This design was run with a modified .lib file in place of the original IHP SG13G2 PDK's. Gate delays, capacitances and power were changed (see the excerpt below), so these are not the results of the original IHP SG13G2. The PDK's .lef, .gds and wire RC files are unchanged.

===== config.mk =====
export PLATFORM = ihp-sg13g2
export DESIGN_NAME = fifo_ram_ctrl
export DESIGN_NICKNAME = d
export VERILOG_FILES = /design/src/rtl/fifo_ram_ctrl.sv
export SDC_FILE = /design/constraint.sdc
export NUM_CORES = 1
export LEC_CHECK = 0
export BUFFER_PORTS_ARGS = -buffer_cell sg13g2_buf_2
export CAP_MARGIN = 5
export CORE_MARGIN = 20
export CORE_UTILIZATION = 35
export CTS_CLUSTER_DIAMETER = 80
export DETAILED_ROUTE_END_ITERATION = 16
export HOLD_SLACK_MARGIN = 0.02
export LIB_FILES = /design/modified/sg13g2_stdcell_typ_1p20V_25C.lib
export PLACE_DENSITY = 0.58
export SETUP_SLACK_MARGIN = 0.15
export SYNTH_ARGS = -nofsm -noshare
export SYNTH_HDL_FRONTEND = slang
export SYNTH_SLANG_ARGS = --single-unit
export TNS_END_PERCENT = 30

===== constraint.sdc =====
create_clock -name clk -period 1.8 [get_ports clk]
set_clock_uncertainty 0.15 [all_clocks]
set_input_delay 0.18 -clock clk [delete_from_list [all_inputs] [get_ports clk]]
set_output_delay 0.18 -clock clk [all_outputs]
set_load 0.01 [all_outputs]

===== src/rtl/fifo_ram_ctrl.sv =====
// fifo_ram_ctrl: pointer/flag controller for a synchronous FIFO built on a
// dual-port RAM. Port 0 is the write port and port 1 is the read port. The
// RAM output register acts as the head stage, which gives first-word-fall-
// through behaviour at one word per cycle.
//
// Ports:
//   clk, rst_n              clock, asynchronous active-low reset
//   wr_valid/wr_ready       push handshake, data on wr_data
//   rd_valid/rd_ready       pop handshake, head word on rd_data (= ram_rdata)
//   count, empty, full      occupancy (RAM words plus head stage)
//   ovf, udf, clr_err       sticky push-overflow and pop-underflow flags, sync clear
//   ram_*_0                 RAM write port (addr, ce, we=1, wdata)
//   ram_*_1, ram_rdata      RAM read port (addr, ce, we=0, rdata)
//   ram_full                RAM-level full (every RAM word occupied)
module fifo_ram_ctrl #(
    parameter int unsigned DATA_WIDTH = 8,
    parameter int unsigned ADDR_WIDTH = 8
) (
    input  logic                  clk,
    input  logic                  rst_n,
    input  logic                  wr_valid,
    output logic                  wr_ready,
    input  logic [DATA_WIDTH-1:0] wr_data,
    output logic                  rd_valid,
    input  logic                  rd_ready,
    output logic [DATA_WIDTH-1:0] rd_data,
    output logic [ADDR_WIDTH:0]   count,
    output logic                  empty,
    output logic                  full,
    output logic                  ovf,
    output logic                  udf,
    input  logic                  clr_err,
    output logic [ADDR_WIDTH-1:0] ram_addr_0,
    output logic                  ram_ce_0,
    output logic                  ram_we_0,
    output logic [DATA_WIDTH-1:0] ram_wdata_0,
    output logic [ADDR_WIDTH-1:0] ram_addr_1,
    output logic                  ram_ce_1,
    output logic                  ram_we_1,
    input  logic [DATA_WIDTH-1:0] ram_rdata,
    output logic                  ram_full
);

    localparam int unsigned RAM_DEPTH = 1 << ADDR_WIDTH;
    localparam int unsigned CNT_W     = ADDR_WIDTH + 1;
    localparam logic [CNT_W-1:0] RAM_DEPTH_C = CNT_W'(RAM_DEPTH);
    localparam logic [CNT_W-1:0] FULL_C      = CNT_W'(RAM_DEPTH + 1);

    typedef enum logic {
        HEAD_EMPTY = 1'b0,
        HEAD_VALID = 1'b1
    } head_state_e;

    logic [ADDR_WIDTH-1:0] wr_ptr_q, wr_ptr_d;
    logic [ADDR_WIDTH-1:0] rd_ptr_q, rd_ptr_d;
    logic [CNT_W-1:0]      ram_cnt_q, ram_cnt_d;
    head_state_e           head_q, head_d;
    logic                  ovf_q, ovf_d;
    logic                  udf_q, udf_d;
    logic [1:0]            rst_sync_q, rst_sync_d;

    logic head_valid;
    logic push;
    logic pop;
    logic fetch;

    // Release pushes only after reset deassertion has been retimed to clk.
    assign rst_sync_d = {rst_sync_q[0], 1'b1};

    // Handshake decode; ready depends only on registered state.
    assign head_valid = (head_q == HEAD_VALID);
    assign wr_ready   = rst_sync_q[1] && (ram_cnt_q < RAM_DEPTH_C);
    assign push       = wr_valid && wr_ready;
    assign pop        = head_valid && rd_ready;
    // Refill the head whenever it is empty or being consumed this cycle.
    assign fetch      = (ram_cnt_q != '0) && (!head_valid || rd_ready);

    // Next-state logic for pointers, counters, head FSM and error flags.
    always_comb begin
        wr_ptr_d  = wr_ptr_q;
        rd_ptr_d  = rd_ptr_q;
        ram_cnt_d = ram_cnt_q;
        head_d    = head_q;
        ovf_d     = ovf_q;
        udf_d     = udf_q;

        if (push) begin
            wr_ptr_d = wr_ptr_q + ADDR_WIDTH'(1);
        end
        if (fetch) begin
            rd_ptr_d = rd_ptr_q + ADDR_WIDTH'(1);
        end
        ram_cnt_d = ram_cnt_q + CNT_W'(push) - CNT_W'(fetch);

        case (head_q)
            HEAD_EMPTY: if (fetch) head_d = HEAD_VALID;
            HEAD_VALID: if (pop && !fetch) head_d = HEAD_EMPTY;
            default:    head_d = HEAD_EMPTY;
        endcase

        // A new error in the same cycle as clr_err keeps the flag set.
        if (clr_err) begin
            ovf_d = 1'b0;
            udf_d = 1'b0;
        end
        if (wr_valid && !wr_ready) begin
            ovf_d = 1'b1;
        end
        if (rd_ready && !head_valid) begin
            udf_d = 1'b1;
        end
    end

    // State registers.
    always_ff @(posedge clk or negedge rst_n) begin
        if (!rst_n) begin
            wr_ptr_q   <= '0;
            rd_ptr_q   <= '0;
            ram_cnt_q  <= '0;
            head_q     <= HEAD_EMPTY;
            ovf_q      <= 1'b0;
            udf_q      <= 1'b0;
            rst_sync_q <= '0;
        end else begin
            wr_ptr_q   <= wr_ptr_d;
            rd_ptr_q   <= rd_ptr_d;
            ram_cnt_q  <= ram_cnt_d;
            head_q     <= head_d;
            ovf_q      <= ovf_d;
            udf_q      <= udf_d;
            rst_sync_q <= rst_sync_d;
        end
    end

    // User-side status.
    assign rd_valid = head_valid;
    assign rd_data  = ram_rdata;
    assign count    = ram_cnt_q + CNT_W'(head_valid);
    assign empty    = (count == '0);
    assign full     = (count == FULL_C);
    assign ovf      = ovf_q;
    assign udf      = udf_q;

    // RAM ports; fetch needs ram_cnt>0 and write needs ram_cnt<depth, so the
    // two ports never address the same word in one cycle.
    assign ram_addr_0  = wr_ptr_q;
    assign ram_ce_0    = push;
    assign ram_we_0    = 1'b1;
    assign ram_wdata_0 = wr_data;
    assign ram_addr_1  = rd_ptr_q;
    assign ram_ce_1    = fetch;
    assign ram_we_1    = 1'b0;
    assign ram_full    = (ram_cnt_q == RAM_DEPTH_C);

endmodule


===== ihp-sg13g2_excerpts/config.mk =====
# Some lines of ihp-sg13g2/config.mk
# The design's config.mk overrides what is set with ?=.
export DONT_USE_CELLS += \
sg13g2_lgcp_1 \
sg13g2_sighold \
sg13g2_slgcp_1 \
sg13g2_dfrbp_2
export CORE_MARGIN ?= 17.5
export PLACE_DENSITY ?= 0.65
export MIN_ROUTING_LAYER    ?= Metal2
export MAX_ROUTING_LAYER    ?= Metal5

===== ihp-sg13g2_excerpts/tech.lef =====
# Some lines of ihp-sg13g2/lef/sg13g2_tech.lef
LAYER Metal1
  TYPE ROUTING ;
  DIRECTION HORIZONTAL ;
  PITCH 0.42 ;
  WIDTH 0.16 ;
END Metal1
LAYER Metal2
  TYPE ROUTING ;
  DIRECTION VERTICAL ;
  PITCH 0.48 ;
  WIDTH 0.20 ;
END Metal2
LAYER Metal3
  TYPE ROUTING ;
  DIRECTION HORIZONTAL ;
  PITCH 0.42 ;
  WIDTH 0.20 ;
END Metal3
LAYER Metal4
  TYPE ROUTING ;
  DIRECTION VERTICAL ;
  PITCH 0.48 ;
  WIDTH 0.20 ;
END Metal4
LAYER Metal5
  TYPE ROUTING ;
  DIRECTION HORIZONTAL ;
  PITCH 0.42 ;
  WIDTH 0.20 ;
END Metal5
# Some lines of ihp-sg13g2/lef/sg13g2_stdcell.lef
SITE CoreSite
  CLASS CORE ;
  SIZE 0.48 BY 3.78 ;
END CoreSite

===== ihp-sg13g2_excerpts/setRC.tcl =====
# Some lines of ihp-sg13g2/setRC.tcl
# kohm/um and pF/um, for estimates until the routed wires are extracted.
set_layer_rc -layer Metal2 -resistance 2.53519E-03 -capacitance 1.69121E-04
set_layer_rc -layer Metal3 -resistance 1.54329E-03 -capacitance 1.82832E-04
set_layer_rc -layer Metal4 -resistance 6.31424E-04 -capacitance 1.66454E-04
set_layer_rc -layer Metal5 -resistance 6.84051E-04 -capacitance 8.57431E-05
set_wire_rc -signal -resistance 2.07259E-03 -capacitance 1.73072E-04
set_wire_rc -clock -resistance 2.48603E-03 -capacitance 1.44812E-04

===== ihp-sg13g2_excerpts/modified/cells.lib =====
/* modified .lib: these are not the original PDK's values */
/* An excerpt, not the whole library; the values are the modified ones that the flow read. Cells:
   for some kinds of gate, the type with the most instances after synthesis (run 1). It also covers
   part of the worst setup path after synthesis (run 1). Some of that path's arcs have their delay
   table, with only the index points near the path's slews and loads. Further tables are examples,
   with their first few index points only. Other cells, attributes and tables are omitted. */
/* /design/modified/sg13g2_stdcell_typ_1p20V_25C.lib (modified) */
library (sg13g2_stdcell_typ_1p20V_25C) {
  delay_model : table_lookup;
  capacitive_load_unit (1,pf);
  leakage_power_unit : "1pW";
  time_unit : "1ns";
  voltage_unit : "1V";
  input_threshold_pct_fall : 50;
  input_threshold_pct_rise : 50;
  nom_voltage : 1.2;
  output_threshold_pct_fall : 50;
  output_threshold_pct_rise : 50;
  slew_lower_threshold_pct_fall : 20;
  slew_lower_threshold_pct_rise : 20;
  slew_upper_threshold_pct_fall : 80;
  slew_upper_threshold_pct_rise : 80;
  power_lut_template (POWER_7x7ds1) {
    variable_1 : input_transition_time;
    variable_2 : total_output_net_capacitance;
  }
  lu_table_template (TIMING_DELAY_7x7ds1) {
    variable_1 : input_net_transition;
    variable_2 : total_output_net_capacitance;
  }
  power_lut_template (passive_POWER_7x1ds1) {
    variable_1 : input_transition_time;
  }
  cell (sg13g2_a21o_1) {
    area : 12.7008;
    cell_leakage_power : 183.623;
    pin (X) {
      direction : "output";
      function : "((A1*A2)+B1)";
      timing () {
        related_pin : "A1";
        timing_sense : positive_unate;
        timing_type : combinational;
        cell_rise (TIMING_DELAY_7x7ds1) {
          index_1 ("0.0186, 0.0966");
          index_2 ("0.001, 0.0234, 0.039");
          values ( \
            "0.0589612, 0.110566, 0.142695", \
            "0.0851494, 0.136845, 0.168959" \
          );
        }
      }
    }
    pin (A1) {
      direction : "input";
      capacitance : 0.00201101;
    }
    pin (A2) {
      direction : "input";
      capacitance : 0.00207743;
    }
    pin (B1) {
      direction : "input";
      capacitance : 0.00194741;
    }
  }
  cell (sg13g2_and2_1) {
    area : 9.072;
    cell_leakage_power : 161.004;
    pin (X) {
      direction : "output";
      function : "(A*B)";
    }
    pin (A) {
      direction : "input";
      capacitance : 0.00183064;
    }
    pin (B) {
      direction : "input";
      capacitance : 0.00182601;
    }
  }
  cell (sg13g2_and3_1) {
    area : 12.7008;
    pin (X) {
      direction : "output";
      function : "(A*B*C)";
      timing () {
        related_pin : "C";
        timing_sense : positive_unate;
        timing_type : combinational;
        cell_rise (TIMING_DELAY_7x7ds1) {
          index_1 ("0.0186, 0.0966, 0.174");
          index_2 ("0.001, 0.0234");
          values ( \
            "0.12047, 0.208639", \
            "0.15444, 0.243373", \
            "0.178751, 0.26939" \
          );
        }
      }
    }
    pin (A) {
      direction : "input";
      capacitance : 0.00182572;
    }
    pin (B) {
      direction : "input";
      capacitance : 0.00181038;
    }
    pin (C) {
      direction : "input";
      capacitance : 0.00181619;
    }
  }
  cell (sg13g2_buf_1) {
    area : 7.2576;
    cell_leakage_power : 111.42;
    pin (X) {
      direction : "output";
      function : "A";
      timing () {
        related_pin : "A";
        timing_sense : positive_unate;
        timing_type : combinational;
        cell_rise (TIMING_DELAY_7x7ds1) {
          index_1 ("0.0186, 0.0966");
          index_2 ("0.001, 0.0234, 0.039");
          values ( \
            "0.0367787, 0.0853331, 0.117579", \
            "0.061401, 0.110429, 0.142727" \
          );
        }
      }
      internal_power () {
        related_pin : "A";
        rise_power (POWER_7x7ds1) {
          index_1 ("0.0186, 0.0966");
          index_2 ("0.001, 0.0234, 0.039");
          values ( \
            "0.0049144, 0.005267, 0.00525795", \
            "0.00468102, 0.00497003, 0.00503608" \
          );
        }
      }
    }
    pin (A) {
      direction : "input";
      capacitance : 0.00226339;
    }
  }
  cell (sg13g2_dfrbpq_1) {
    area : 48.9888;
    cell_leakage_power : 622.83;
    pin (Q) {
      direction : "output";
      function : "IQ";
      timing () {
        related_pin : "CLK";
        timing_sense : non_unate;
        timing_type : rising_edge;
        cell_rise (TIMING_DELAY_7x7ds1) {
          index_1 ("0.0186, 0.0966, 0.174");
          index_2 ("0.001, 0.0234, 0.039, 0.0648");
          values ( \
            "0.204769, 0.290238, 0.346982, 0.441132", \
            "0.253987, 0.34021, 0.397106, 0.490786", \
            "0.287613, 0.373677, 0.430559, 0.524225" \
          );
        }
      }
    }
    pin (CLK) {
      direction : "input";
      capacitance : 0.00238192;
      internal_power () {
        rise_power (passive_POWER_7x1ds1) {
          index_1 ("0.0186, 0.0966");
          values ( \
            "0.00927931, 0.00895482" \
          );
        }
      }
    }
    pin (D) {
      direction : "input";
      capacitance : 0.00122087;
    }
    pin (RESET_B) {
      direction : "input";
      capacitance : 0.00437453;
    }
    ff (IQ,IQN) {
      clear : "RESET_B'";
      clocked_on : "CLK";
      next_state : "D";
    }
  }
  cell (sg13g2_inv_1) {
    area : 5.4432;
    cell_leakage_power : 67.4134;
    pin (Y) {
      direction : "output";
      function : "!(A)";
      timing () {
        related_pin : "A";
        timing_sense : negative_unate;
        timing_type : combinational;
        cell_rise (TIMING_DELAY_7x7ds1) {
          index_1 ("0.0186, 0.0966, 0.174");
          index_2 ("0.001, 0.0234");
          values ( \
            "0.0156292, 0.0645216", \
            "0.0302734, 0.096808", \
            "0.0375891, 0.122383" \
          );
        }
      }
    }
    pin (A) {
      direction : "input";
      capacitance : 0.00240866;
    }
  }
  cell (sg13g2_mux2_1) {
    area : 18.144;
    cell_leakage_power : 458.191;
    pin (X) {
      direction : "output";
      function : "(!S*A0)+(S*A1)";
      timing () {
        related_pin : "A1";
        timing_sense : positive_unate;
        timing_type : combinational;
        cell_rise (TIMING_DELAY_7x7ds1) {
          index_1 ("0.0966, 0.174, 0.3294");
          index_2 ("0.001, 0.0234");
          values ( \
            "0.134669, 0.228968", \
            "0.162466, 0.259948", \
            "0.201786, 0.306103" \
          );
        }
      }
    }
    pin (A0) {
      direction : "input";
      capacitance : 0.00233566;
    }
    pin (A1) {
      direction : "input";
      capacitance : 0.00242307;
    }
    pin (S) {
      direction : "input";
      capacitance : 0.00424226;
    }
  }
  cell (sg13g2_nand2_1) {
    area : 7.2576;
    cell_leakage_power : 134.868;
    pin (Y) {
      direction : "output";
      function : "!(A*B)";
      timing () {
        related_pin : "B";
        timing_sense : negative_unate;
        timing_type : combinational;
        cell_fall (TIMING_DELAY_7x7ds1) {
          index_1 ("0.0186, 0.0966");
          index_2 ("0.001, 0.0234");
          values ( \
            "0.0326066, 0.119203", \
            "0.0555158, 0.153506" \
          );
        }
      }
    }
    pin (A) {
      direction : "input";
      capacitance : 0.00236646;
    }
    pin (B) {
      direction : "input";
      capacitance : 0.00244206;
    }
  }
  cell (sg13g2_nor2_1) {
    area : 7.2576;
    cell_leakage_power : 118.581;
    pin (Y) {
      direction : "output";
      function : "!(A+B)";
    }
    pin (A) {
      direction : "input";
      capacitance : 0.00334475;
    }
    pin (B) {
      direction : "input";
      capacitance : 0.00321097;
    }
  }
  cell (sg13g2_nor3_1) {
    area : 9.072;
    pin (Y) {
      direction : "output";
      function : "!(A+B+C)";
      timing () {
        related_pin : "C";
        timing_sense : negative_unate;
        timing_type : combinational;
        cell_rise (TIMING_DELAY_7x7ds1) {
          index_1 ("0.0186, 0.0966, 0.174");
          index_2 ("0.001, 0.0234");
          values ( \
            "0.0599173, 0.278934", \
            "0.0871215, 0.310999", \
            "0.105073, 0.344055" \
          );
        }
      }
    }
    pin (A) {
      direction : "input";
      capacitance : 0.00331208;
    }
    pin (B) {
      direction : "input";
      capacitance : 0.00332449;
    }
    pin (C) {
      direction : "input";
      capacitance : 0.00318864;
    }
  }
  cell (sg13g2_o21ai_1) {
    area : 9.072;
    cell_leakage_power : 174.763;
    pin (Y) {
      direction : "output";
      function : "!((A1+A2)*B1)";
      timing () {
        related_pin : "A1";
        timing_sense : negative_unate;
        timing_type : combinational;
        cell_rise (TIMING_DELAY_7x7ds1) {
          index_1 ("0.0186, 0.0966, 0.174");
          index_2 ("0.001, 0.0234, 0.039");
          values ( \
            "0.0641678, 0.214682, 0.317745", \
            "0.0915344, 0.245791, 0.349125", \
            "0.109329, 0.272414, 0.376127" \
          );
        }
      }
    }
    pin (A1) {
      direction : "input";
      capacitance : 0.0023938;
    }
    pin (A2) {
      direction : "input";
      capacitance : 0.00237183;
    }
    pin (B1) {
      direction : "input";
      capacitance : 0.00227884;
    }
  }
  cell (sg13g2_or3_1) {
    area : 12.7008;
    cell_leakage_power : 168.254;
    pin (X) {
      direction : "output";
      function : "(A+B+C)";
      timing () {
        related_pin : "A";
        timing_sense : positive_unate;
        timing_type : combinational;
        cell_rise (TIMING_DELAY_7x7ds1) {
          index_1 ("0.0186, 0.0966, 0.174");
          index_2 ("0.001, 0.0234, 0.039");
          values ( \
            "0.0697209, 0.142773, 0.18998", \
            "0.113877, 0.187355, 0.234519", \
            "0.143898, 0.218555, 0.265678" \
          );
        }
      }
    }
    pin (A) {
      direction : "input";
      capacitance : 0.0025164;
    }
    pin (B) {
      direction : "input";
      capacitance : 0.0024518;
    }
    pin (C) {
      direction : "input";
      capacitance : 0.00233099;
    }
  }
  cell (sg13g2_tiehi) {
    area : 7.2576;
    cell_leakage_power : 70.26;
    pin (L_HI) {
      direction : "output";
      function : "1";
    }
  }
  cell (sg13g2_xnor2_1) {
    area : 14.5152;
    cell_leakage_power : 202.558;
    pin (Y) {
      direction : "output";
      function : "!(A^B)";
      timing () {
        related_pin : "A";
        timing_sense : non_unate;
        timing_type : combinational;
        cell_rise (TIMING_DELAY_7x7ds1) {
          index_1 ("0.0186, 0.0966");
          index_2 ("0.001, 0.0234");
          values ( \
            "0.0652753, 0.223698", \
            "0.0983254, 0.2623" \
          );
        }
      }
      internal_power () {
        related_pin : "B";
        rise_power (POWER_7x7ds1) {
          index_1 ("0.0186, 0.0966, 0.174");
          index_2 ("0.001, 0.0234, 0.039");
          values ( \
            "0.0111365, 0.0110902, 0.0108376", \
            "0.0106645, 0.0108852, 0.0108315", \
            "0.0106723, 0.0109047, 0.0108277" \
          );
        }
      }
    }
    pin (A) {
      direction : "input";
      capacitance : 0.00612775;
    }
    pin (B) {
      direction : "input";
      capacitance : 0.00554626;
    }
  }
}

(results with the modified .lib)
-- Word level (Yosys, flattened, before mapping)
Cells that the tools add are included.
- output and inout port bits: 52
- flip-flop bits (word level): 30
- multiplexer cells: 6
- magnitude comparators: 1
- $add $sub $neg: 5
- reductions and logical operators: 15
- eq/ne operators: 2
- bitwise gates (word level): 1
- operator list (cell ; number):
    adder 9 x 1 -> 9 bit ; 2
    equality test 9 bit, second input constant ; 2
    adder 8 x 1 -> 8 bit, second input constant ; 2
    zero test 9 bit ; 1
    less-than comparator 9 bit, second input constant ; 1
    nonzero test 9 bit ; 1
    subtractor 9 x 1 -> 9 bit ; 1
    logical AND 1 bit ; 7
    two-way mux 1 bit ; 5
    nonzero test 2 bit ; 2
    zero test 1 bit ; 3
    one-hot mux 1 bit (2 select lines) ; 1
    logical OR 1 bit ; 1
    NOT 1 bit ; 1

-- Depth between registers and ports, before layout
Gate-level depths: netlist (run 1).
- depth in word-level cells: 7
- depth in mapped cells: 7

-- Least setup slack after synthesis (run 1)
No wires, ideal clock.
- path type: flip-flop to output port
- start point: register ram_cnt_q[6]
- end point: output full
- buffers on the path: 0
- required time: 1.470 ns
- data arrival time: 0.977 ns
- path slack: 0.493 ns
- stages on the path, launching flop included: 6
- cell sequence: dfrbpq_1 -> and2_1 -> nand2_1 -> nor3_1 -> mux2_1 -> and3_1
- word-level cells in the longest chain between the ends: 2
- RTL lines (what ; line ; text):
    start: declaration ; 56 ; logic [CNT_W-1:0] ram_cnt_q, ram_cnt_d;
    start signal: assignment ; 127 ; ram_cnt_q <= ram_cnt_d;
    adder 9 x 1 -> 9 bit ; 138 ; assign count = ram_cnt_q + CNT_W'(head_valid);
    equality test 9 bit ; 140 ; assign full = (count == FULL_C);
    end: declaration ; 29 ; output logic full,
No other way between the ends.

-- Final worst setup path (run 1)
- start point: register ram_cnt_q[5]
- end point: output full
The elaborated chain is that of the path after synthesis.

-- Use of the excerpt's cells after synthesis (run 1)
- cells by type (cell type ; number ; area (sq um)):
    dfrbpq_1 ; 30 ; 1469.7
    xnor2_1 ; 23 ; 333.8
    buf_1 ; 19 ; 137.9
    nand2_1 ; 12 ; 87.1
    nor2_1 ; 9 ; 65.3
    inv_1 ; 6 ; 32.7
    and2_1 ; 5 ; 45.4
    mux2_1 ; 3 ; 54.4
    a21o_1 ; 3 ; 38.1
    or3_1 ; 3 ; 38.1
    nor3_1 ; 3 ; 27.2
    o21ai_1 ; 3 ; 27.2
    and3_1 ; 1 ; 12.7
    tiehi ; 1 ; 7.3
    other types (20) ; 47 ; 605.9
    all cells ; 168 ; 2982.8

-- Cell delays on the worst setup path before layout (run 1)
No wires, ideal clock.
- path type: flip-flop to output port
- clock arrival at the launching flip-flop: 0.0000 ns
- arc by arc (cell type ; arc ; edge in and out ; input transition (ns) ; load (pF) ; cell delay (ns) ; output arrival (ns)):
    dfrbpq_1 ; CLK->Q ; rise->rise ; 0.0000 ; 0.0234 ; 0.2784 ; 0.2784
    and2_1 ; A->X ; rise->rise ; 0.1352 ; 0.0098 ; 0.1599 ; 0.4383
    nand2_1 ; B->Y ; rise->fall ; 0.0653 ; 0.0061 ; 0.0677 ; 0.5059
    nor3_1 ; C->Y ; fall->rise ; 0.0615 ; 0.0080 ; 0.1444 ; 0.6504
    mux2_1 ; A1->X ; rise->rise ; 0.1580 ; 0.0019 ; 0.1604 ; 0.8108
    and3_1 ; C->X ; rise->rise ; 0.0430 ; 0.0100 ; 0.1666 ; 0.9774
- data arrival time: 0.9774 ns
- required time: 1.4700 ns
- path slack: 0.4926 ns

(results with the modified .lib)
==> results of run 1 <==
==> flip-flops by register name, summed over array words and instances, names as in the netlist <==
signal,cells
rd_valid,1
udf,1
ram_addr_0,8
rst_sync_q,2
ram_cnt_q,9
ram_addr_1,8
ovf,1
==> report_power, final <==
| part | switching [W] | internal [W] |
|---|---|---|
| combinational | 0.000299 | 0.000362 |
| clock | 0.000142 | 0.000161 |
| sequential | 0.000141 | 0.000979 |
| total | 0.000582 | 0.00150 |
==> routing by layer <==
| metal | GRT usage, % | share of wire, % | routed length [um] |
|---|---|---|---|
| Metal2 | 10.7 | 54 | 2640 |
| Metal3 | 6.37 | 45 | 2170 |
| Metal4 | 0.161 | 1.4 | 69 |
| Metal5 | 0 | 0 | 0 |
==> worst max-delay path, stage by stage, from the launching register on <==
cell,delay (ns)
dfrbpq_2,0.30
and2_2,0.17
nand2_1,0.09
nor3_2,0.11
mux2_1,0.18
and3_1,0.15
buf_2,0.06
==> cell usage after synthesis, types with 2 or more instances <==
library cell,count,share of area (%)
nor2_1,9,2.2
o21ai_1,3,0.91
a21oi_1,2,0.61
buf_4,3,1.5
nand2b_1,2,0.61
xor2_1,10,4.9
nor4_1,3,1.1
or3_1,3,1.3
nand4_1,3,1.1
xnor2_1,23,11
nor2b_1,3,0.91
mux2_1,3,1.8
buf_1,19,4.6
a22oi_1,2,0.73
dfrbpq_1,30,49
and2_1,5,1.5
nor3_1,3,0.91
inv_1,6,1.1
nand3b_1,2,0.85
nand2_1,12,2.9
a21o_1,3,1.3
nand3_1,7,2.1
==> path summary, 6_finish.rpt <==
kind,from,endpoint,slack (ns),depth (start not counted)
max in group asynchronous,rst_n,ram_addr_1[1]$_DFFE_PN0P_,1.05,3
min in group asynchronous,rst_n,ram_cnt_q[8]$_DFF_PN0_,0.11,1
worst max-delay path,ram_cnt_q[5]$_DFF_PN0_,full,0.26,6
worst max register to register,ram_cnt_q[3]$_DFF_PN0_,ram_addr_1[3]$_DFFE_PN0P_,0.33,6
worst min register to register,rst_sync_q[0]$_DFF_PN0_,rst_sync_q[1]$_DFF_PN0_,0.10,0
worst min-delay path,rd_ready,udf$_DFFE_PN0P_,0.04,2
==> cells by family (layout without fill, tap and decap cells) <==
kind of cell,count (synthesis),in the layout,share of synthesized area (%)
simple gates,59,59,18.9
xor+xnor,33,33,16.1
flops,30,30,49.3
buf+inv,30,66,9.49
compound gates,11,11,4.01
mux,3,3,1.82
other cells,2,3,0.487
==> final cells by class <==
type / instances / area, sq um / area share [%]
Sequential cell: 30 / 1480 / 44.5
Tie cell: 3 / 21.8 / 0.655
Multi-Input combinational cell: 106 / 1220 / 36.8
Clock buffer: 9 / 131 / 3.93
Clock inverter: 2 / 10.9 / 0.328
Timing Repair Buffer: 49 / 425 / 12.8
Inverter: 6 / 32.7 / 0.983
==> stage by stage <==
| step | area [sq um] | hold WS, ns |
|---|---|---|
| floorplan | 2990 | 0.0916 |
| global placement | 3160 | 0.0938 |
| detailed placement | 3160 | 0.0925 |
| CTS | 3300 | 0.0367 |
| global route | 3320 | 0.0385 |
| finish | 3320 | 0.0442 |
==> timing repair <==
item,CTS,global route
setup buffers,0,1
pin swaps,0,1
endpoints found under the setup margin,1,1
hold endpoints to repair,0,0
resized for setup,1,6
==> results.toml, run 1 <==
[synth]
ys_types = 34
syn_area_per_cell_sq_um = 17.8
ys_seq_area_share_pct = 49.3
ys.flop_type = "dfrbpq_1"
ys_ff_latch = 30
netlist_instances = 168
synth_warnings = 1
syn-cell-area_sq_um = 2980

[die]
initial_core_util_pct = 37.4
core_area_sq_um = 7970
tapCellCount = 0
ioPinCount = 73
dieWidth_um = 132
die_area_sq_um = 17500
chipHeight_um = 132
row_count = 23

[job]
max-cap-violations = 0

[sta]
drv_fanout = 0
drv_slew = 0
finalSetupViolations = 0
setup_ws_ns = 0.260
worst_slew_pin_slew_ns = 0.244
max_freq_mhz = 649
finalCriticalPeriod_ns = 1.54
slew_headroom_pct = 90.3
rsz0062_at_grt = "no"
hold_violations = 0
min_period_over_period_pct = 85.6
setup_tns_ns = 0

[drt]
vias_per_cell = 5.56
drt_iter0_drc = 68
routedWlPerCell_um = 23.8
totalWireLength_um = 4880
detailroute.via_count = 1139
drtAntennaViolNets = 0
drc_errors = 0
firstDrtPassIters = 3

[cts]
root_buffer = "buf_4"
postCtsHoldBufs = 0
path_clk_slew_ns = 0.02
cts.path.max_buffers = 2
clk_latency_ns = 0.15
clock_sinks = 30
cts_tree = "done"
htreeDepth = 3
cts_made_buffers = 9

[worst_setup_path]
cp.required_ns = 1.47
path_class = "reg2out"
crit_path_end_kind = "primary output"
crit_fanout = 8
cp-start-kind = "register"
cp.arrival_ns = 1.21

[global_routing]
gr-total-overflow = 0
grt_use_total_pct = 4.16
grt_max_degree = 9
antenna_found_initial = 0
grt_pass1_wl_um = 7880
grt_pass1_vias = 1237

[cells_and_area]
num-fill-cells = 511
final_common_cell = "buf_2"
antenna_cells = 0
area_growth_pct = 11.4
drive_above_1_share_pct = 28.8
layout_common_cells = "buf_2 (38), dfrbpq_1 (25), xnor2_1 (23), nand2_1 (12), buf_1 (11)"
postLayoutCoreUtil_pct = 41.7
final_cells = 205
final_nets = 226

[place]
portBuffers = 38
dp_slack_ns = 0.270
dp_cells = 193
gp_congestion = 0.500
dpl.hpwl_um = 3850

[status]
outcome = "completed"

[power_and_ir_drop]
ir_worst_vdd_mv = 3.56
power.density_nw_per_um2 = 627
p_leak_nw = 366
p_total_w = 0.00208

[worst_hold_path]
hold_class = "in2reg"
Power figures use the tool's default switching activity.
==> run 2: changes to the inputs <==
CORE_ASPECT_RATIO = 1.4   (was unset)
RECOVER_POWER = 25   (was unset)
clock period = 1.5 ns   (was 1.8 ns; I/O delays follow)
(results with the modified .lib)
==> results.toml, run 2 (synthesized netlist as in run 1, its figures left out) <==
[status]
outcome = "completed"

[cts]
cts.path.max_buffers = 2
clk_latency_ns = 0.15
path_clk_slew_ns = 0.02
cts_tree = "done"
root_buffer = "buf_4"
cts_made_buffers = 9
clock_sinks = 30
htreeDepth = 3

[place]
dpl.hpwl_um = 3970
post_dp_cell_area_sq_um = 3250
gp_congestion = 0.515
portBuffers = 38

[worst_setup_path]
path_cells = "or3_1 > buf_1 > nor4_2 > nor2b_2 > buf_1 > buf_2"
cp.required_ns = 1.20
crit_path_end_kind = "primary output"
path_class = "reg2out"
critPathBufInv = 3
cp-start-kind = "register"
crit_family = "simple AND/OR/NAND/NOR gates"
cp.arrival_ns = 1.08
crit_fanout = 6
critical-path-max-stage-delay_ns = 0.23
slowest_stage = "dfrbpq_1"
crit_path_frequent_cell = "buf_1"

[cells_and_area]
final_area_sq_um = 3590
layout_common_cells = "buf_2 (43), buf_1 (32), dfrbpq_1 (27), xnor2_1 (23), nand2_1 (11)"
top_register = "ram_cnt_q"
area_growth_pct = 20.5
postLayoutCoreUtil_pct = 43.7
drive_above_1_share_pct = 28.1
final_common_cell = "buf_2"
antenna_cells = 0
largest_register_ffs = 9
final_nets = 256

[sta]
worst_slew_pin_slew_ns = 0.211
setup_tns_ns = 0
min_period_over_period_pct = 92.3
drv_slew = 0
slew_headroom_pct = 91.6
finalSetupViolations = 0
hold_violations = 0
finalCriticalPeriod_ns = 1.38
max_freq_mhz = 722
rsz0062_at_grt = "yes"
drv_fanout = 0

[drt]
totalWireLength_um = 5220
routedWlPerCell_um = 22.2
wl_metal3_um = 2050
vias_per_cell = 5.16
drtAntennaViolNets = 0
routed.top_layer = "Metal4"
firstDrtPassIters = 4
wl_metal4_um = 152
drt_iter0_drc = 80
detailroute.via_count = 1212
drc_errors = 0
wl_metal2_um = 3020

[die]
die_area_sq_um = 17600
dieWidth_um = 118
core_area_sq_um = 8230
ioPinCount = 73
initial_core_util_pct = 36.2
chipHeight_um = 149
tapCellCount = 0
row_count = 28

[power_and_ir_drop]
ir_worst_vdd_mv = 7.51
p_leak_nw = 366
power.density_nw_per_um2 = 729

[global_routing]
grt_use_total_pct = 4.27
gr-total-overflow = 0
grt_pass1_vias = 1265
grt_max_degree = 9
grt_pass1_wl_um = 8090
antenna_found_initial = 0

[job]
max-cap-violations = 0

[worst_hold_path]
hold_class = "in2reg"
-- run 2: changes by cell type in the layout (fill, tap and decap cells not counted) --
| cell | previous run | this run |
|---|---|---|
| buf_2 | 38 | 43 |
| nor2b_2 | 0 | 1 |
| nand2_2 | 0 | 1 |
| nor2_1 | 9 | 7 |
| nor2_2 | 1 | 3 |
| dfrbpq_2 | 5 | 3 |
| nand2_1 | 12 | 11 |
| and2_2 | 1 | 0 |
| buf_1 | 11 | 32 |
| and2_1 | 4 | 5 |
| dfrbpq_1 | 25 | 27 |
| dlygate4sd3_1 | 0 | 3 |
| nor2b_1 | 3 | 2 |
| buf_4 | 9 | 10 |
-- run 2: cell type report --
class                   instances  area [sq um]
fillers                       523          4640
tie cells                       3          21.8
flip-flops and latches         30          1480
clock inverters                 2          10.9
clock buffers                   9           131
repair buffers                 79           686
multi-input cells             106          1240
inverters                       6          32.7
-- run 2: per-stage QoR --
step                cells  setup slack [ns]  hold WS, ns  total power, W
finish                235             0.116       0.0334         0.00262
global route          235            0.0171       0.0328         0.00280
CTS                   229             0.104       0.0234         0.00263
detailed placement    206             0.116       0.0945         0.00219
global placement      206            0.0817       0.0944         0.00219
floorplan             169             0.203       0.0916         0.00193
-- run 2: worst paths after layout --
check / start / endpoint / slack, ns / depth (start not counted)
min: clr_err / ovf$_DFFE_PN0P_ / 0.03 / 3
max reg2reg: ram_cnt_q[2]$_DFF_PN0_ / ram_addr_1[3]$_DFFE_PN0P_ / 0.14 / 7
min reg2reg: rst_sync_q[0]$_DFF_PN0_ / rst_sync_q[1]$_DFF_PN0_ / 0.10 / 0
min in group asynchronous: rst_n / ram_addr_0[3]$_DFFE_PN0P_ / 0.10 / 1
max in group asynchronous: rst_n / ram_cnt_q[1]$_DFF_PN0_ / 0.79 / 3
max: ram_cnt_q[2]$_DFF_PN0_ / ram_ce_1 / 0.12 / 6
-- run 2: layer usage --
metal / vias to the layer above / GRT usage, %
Metal1: 688 / -
Metal2: 502 / 12.3
Metal3: 22 / 5.71
Metal4: 0 / 0.0552
Metal5: - / 0
-- run 2: what timing repair did --
action	in CTS	in global routing
endpoints found under the setup margin	14	18
endpoints found under the hold margin	2	0
hold buffers	3	0
setup buffers	9	6
gates resized for setup	12	2
pin swaps	7	5
-- run 2: report_power, final --
group	switching (W)	internal, W
registers	0.000110	0.00117
logic	0.000467	0.000514
clock network	0.000166	0.000193
total	0.000743	0.00188
-- run 2: worst reg2reg max path, stage by stage, from the launching register on --
cell      delay [ns]
dfrbpq_1        0.23
or3_1           0.17
buf_1           0.06
nor4_2          0.21
nor2b_2         0.10
buf_1           0.09
nand4_1         0.06
xnor2_1         0.11
==> run 3: changes to the inputs <==
SETUP_SLACK_MARGIN = unset   (was 0.15)
(results with the modified .lib)
==> results.toml, run 3 (synthesized netlist as in run 1, its figures left out) <==
[die]
dieWidth_um = 118
initial_core_util_pct = 36.2
die_area_sq_um = 17600
tapCellCount = 0
chipHeight_um = 149
core_area_sq_um = 8230
row_count = 28
ioPinCount = 73

[global_routing]
grt_use_total_pct = 4.12
grt_pass1_wl_um = 7750
gr-total-overflow = 0
antenna_found_initial = 0
grt_max_degree = 9
grt_pass1_vias = 1217

[cells_and_area]
final_area_sq_um = 3470
drive_above_1_share_pct = 27.3
final_common_cell = "buf_2"
multiInputGateArea_sq_um = 1240
num-fill-cells = 529
ff_latch_area_sq_um = 1470
top_register = "ram_cnt_q"
largest_register_ffs = 9
layout_common_cells = "buf_2 (39), dfrbpq_1 (28), xnor2_1 (23), buf_1 (22), nand2_1 (11)"
antenna_cells = 0
final_nets = 241
area_growth_pct = 16.2

[cts]
cts_made_buffers = 9
cts.path.max_buffers = 2
path_clk_slew_ns = 0.02
clk_latency_ns = 0.15
cts_tree = "done"
htreeDepth = 3
root_buffer = "buf_4"
clock_sinks = 30

[sta]
worst_slew_pin_slew_ns = 0.213
drv_fanout = 0
finalCriticalPeriod_ns = 1.46
slew_headroom_pct = 91.5
drv_slew = 0
rsz0062_at_grt = "yes"
min_period_over_period_pct = 97.1
hold_violations = 0
max_freq_mhz = 687
finalSetupViolations = 0

[status]
outcome = "completed"

[worst_setup_path]
r2r-end = "ram_cnt_q[6]$_DFF_PN0_"
reg2regPathDepth = 6
crit_family = "simple AND/OR/NAND/NOR gates"
critPathBufInv = 3
critical-path-max-stage-delay_ns = 0.26
r2r_start = "ram_cnt_q[8]$_DFF_PN0_"
crit_fanout = 6
slowest_stage = "dlygate4sd3_1"
cp.required_ns = 1.33
path_class = "in2reg"
rrSetupSlack_ns = 0.11
cp.arrival_ns = 1.29
cp-start-kind = "primary input"
path_cells = "dlygate4sd3_1 > buf_2 > nand3b_1 > buf_2 > or3_1 > nor2_2 > mux2_1 > xor2_1"
crit_path_frequent_cell = "buf_2"
crit_path_end_kind = "register"

[place]
dpl.hpwl_um = 3970
post_dp_cell_area_sq_um = 3250
portBuffers = 38
gp_congestion = 0.515

[worst_hold_path]
min_to = "ovf$_DFFE_PN0P_"
min_path_cells = 3
hp-start = "clr_err"
hold_class = "in2reg"

[drt]
drc_errors = 0
drt_iter0_drc = 87
wl_metal2_um = 2980
firstDrtPassIters = 3
detailroute.via_count = 1154
drtAntennaViolNets = 0
wl_metal4_um = 7
routedWlPerCell_um = 22.6
vias_per_cell = 5.25
totalWireLength_um = 4980
wl_metal3_um = 1990

[job]
max-cap-violations = 0

[power_and_ir_drop]
power.density_nw_per_um2 = 736
p_total_w = 0.00255
switching_power_w = 0.000719
p_leak_nw = 375
ir_worst_vdd_mv = 5.47
netSwitchingFraction_pct = 28.2
power.share.sequential_pct = 50.2
combPwrFrac_pct = 35.7
clockPowerShare_pct = 14.1
p_int_w = 0.00183
## run 3: how the worst max path moves through the flow
stage	start	slack, ns	depth (start not counted)	endpoint
final	wr_valid	0.04	8	ram_cnt_q[6]$_DFF_PN0_
after global routing	ram_cnt_q[1]$_DFF_PN0_	-0.04	6	full
after detailed placement	ram_cnt_q[8]$_DFF_PN0_	0.12	6	ram_cnt_q[6]$_DFF_PN0_
after floorplan	ram_cnt_q[0]$_DFF_PN0_	0.20	6	ram_cnt_q[6]$_DFF_PN0_
after CTS	ram_cnt_q[5]$_DFF_PN0_	0.003	6	full
after global placement	rst_sync_q[1]$_DFF_PN0_	0.08	6	ram_cnt_q[6]$_DFF_PN0_
## run 3: layout make-up
cell class                      instances  area share [%]
Multi-Input combinational cell        106            35.6
Tie cell                                3           0.628
Clock inverter                          2           0.314
Clock buffer                            9            3.77
Timing Repair Buffer                   64            16.2
Inverter                                6           0.942
Sequential cell                        30            42.5
## run 3: worst min-delay path, delay by kind of cell
family / cells / cell delay, ns
AOI/OAI and AO/OA: 1 / 0.03
buffers and inverters: 1 / 0.04
and+or+nand+nor: 1 / 0.06
## run 3: per-layer routing
| layer | vias to the layer above | share of wire (%) | GRT usage [%] |
|---|---|---|---|
| Metal4 | 0 | 0.14 | 0.0552 |
| Metal1 | 661 | - | - |
| Metal5 | - | 0 | 0 |
| Metal3 | 4 | 40 | 5.63 |
| Metal2 | 489 | 60 | 11.7 |
## run 3: power groups by stage
stage	Clock, W	Sequential [W]	Combinational [W]
after detailed placement	0	0.00129	0.000904
final	0.000361	0.00128	0.000911
after CTS	0.000376	0.00128	0.000920
after global routing	0.000411	0.00130	0.00100
after global placement	0	0.00128	0.000910
after floorplan	0	0.00132	0.000612
## run 3: what timing repair did
action	in CTS	in global routing
pin swaps	0	2
endpoints found under the setup margin	1	5
resized for setup	3	5
hold endpoints to repair	2	0
hold buffers	3	0
setup buffers	0	0
## run 3: per-stage QoR
step	TNS (ns)	hold WS [ns]	utilization, %	setup slack [ns]	cells
finish	0	0.0312	42.1	0.0434	220
global route	-0.0770	0.0263	42.1	-0.0390	220
CTS	0	0.0234	41.9	0.00320	220
detailed placement	0	0.0945	39.5	0.116	206
global placement	0	0.0944	39.5	0.0817	206
floorplan	0	0.0916	-	0.203	169
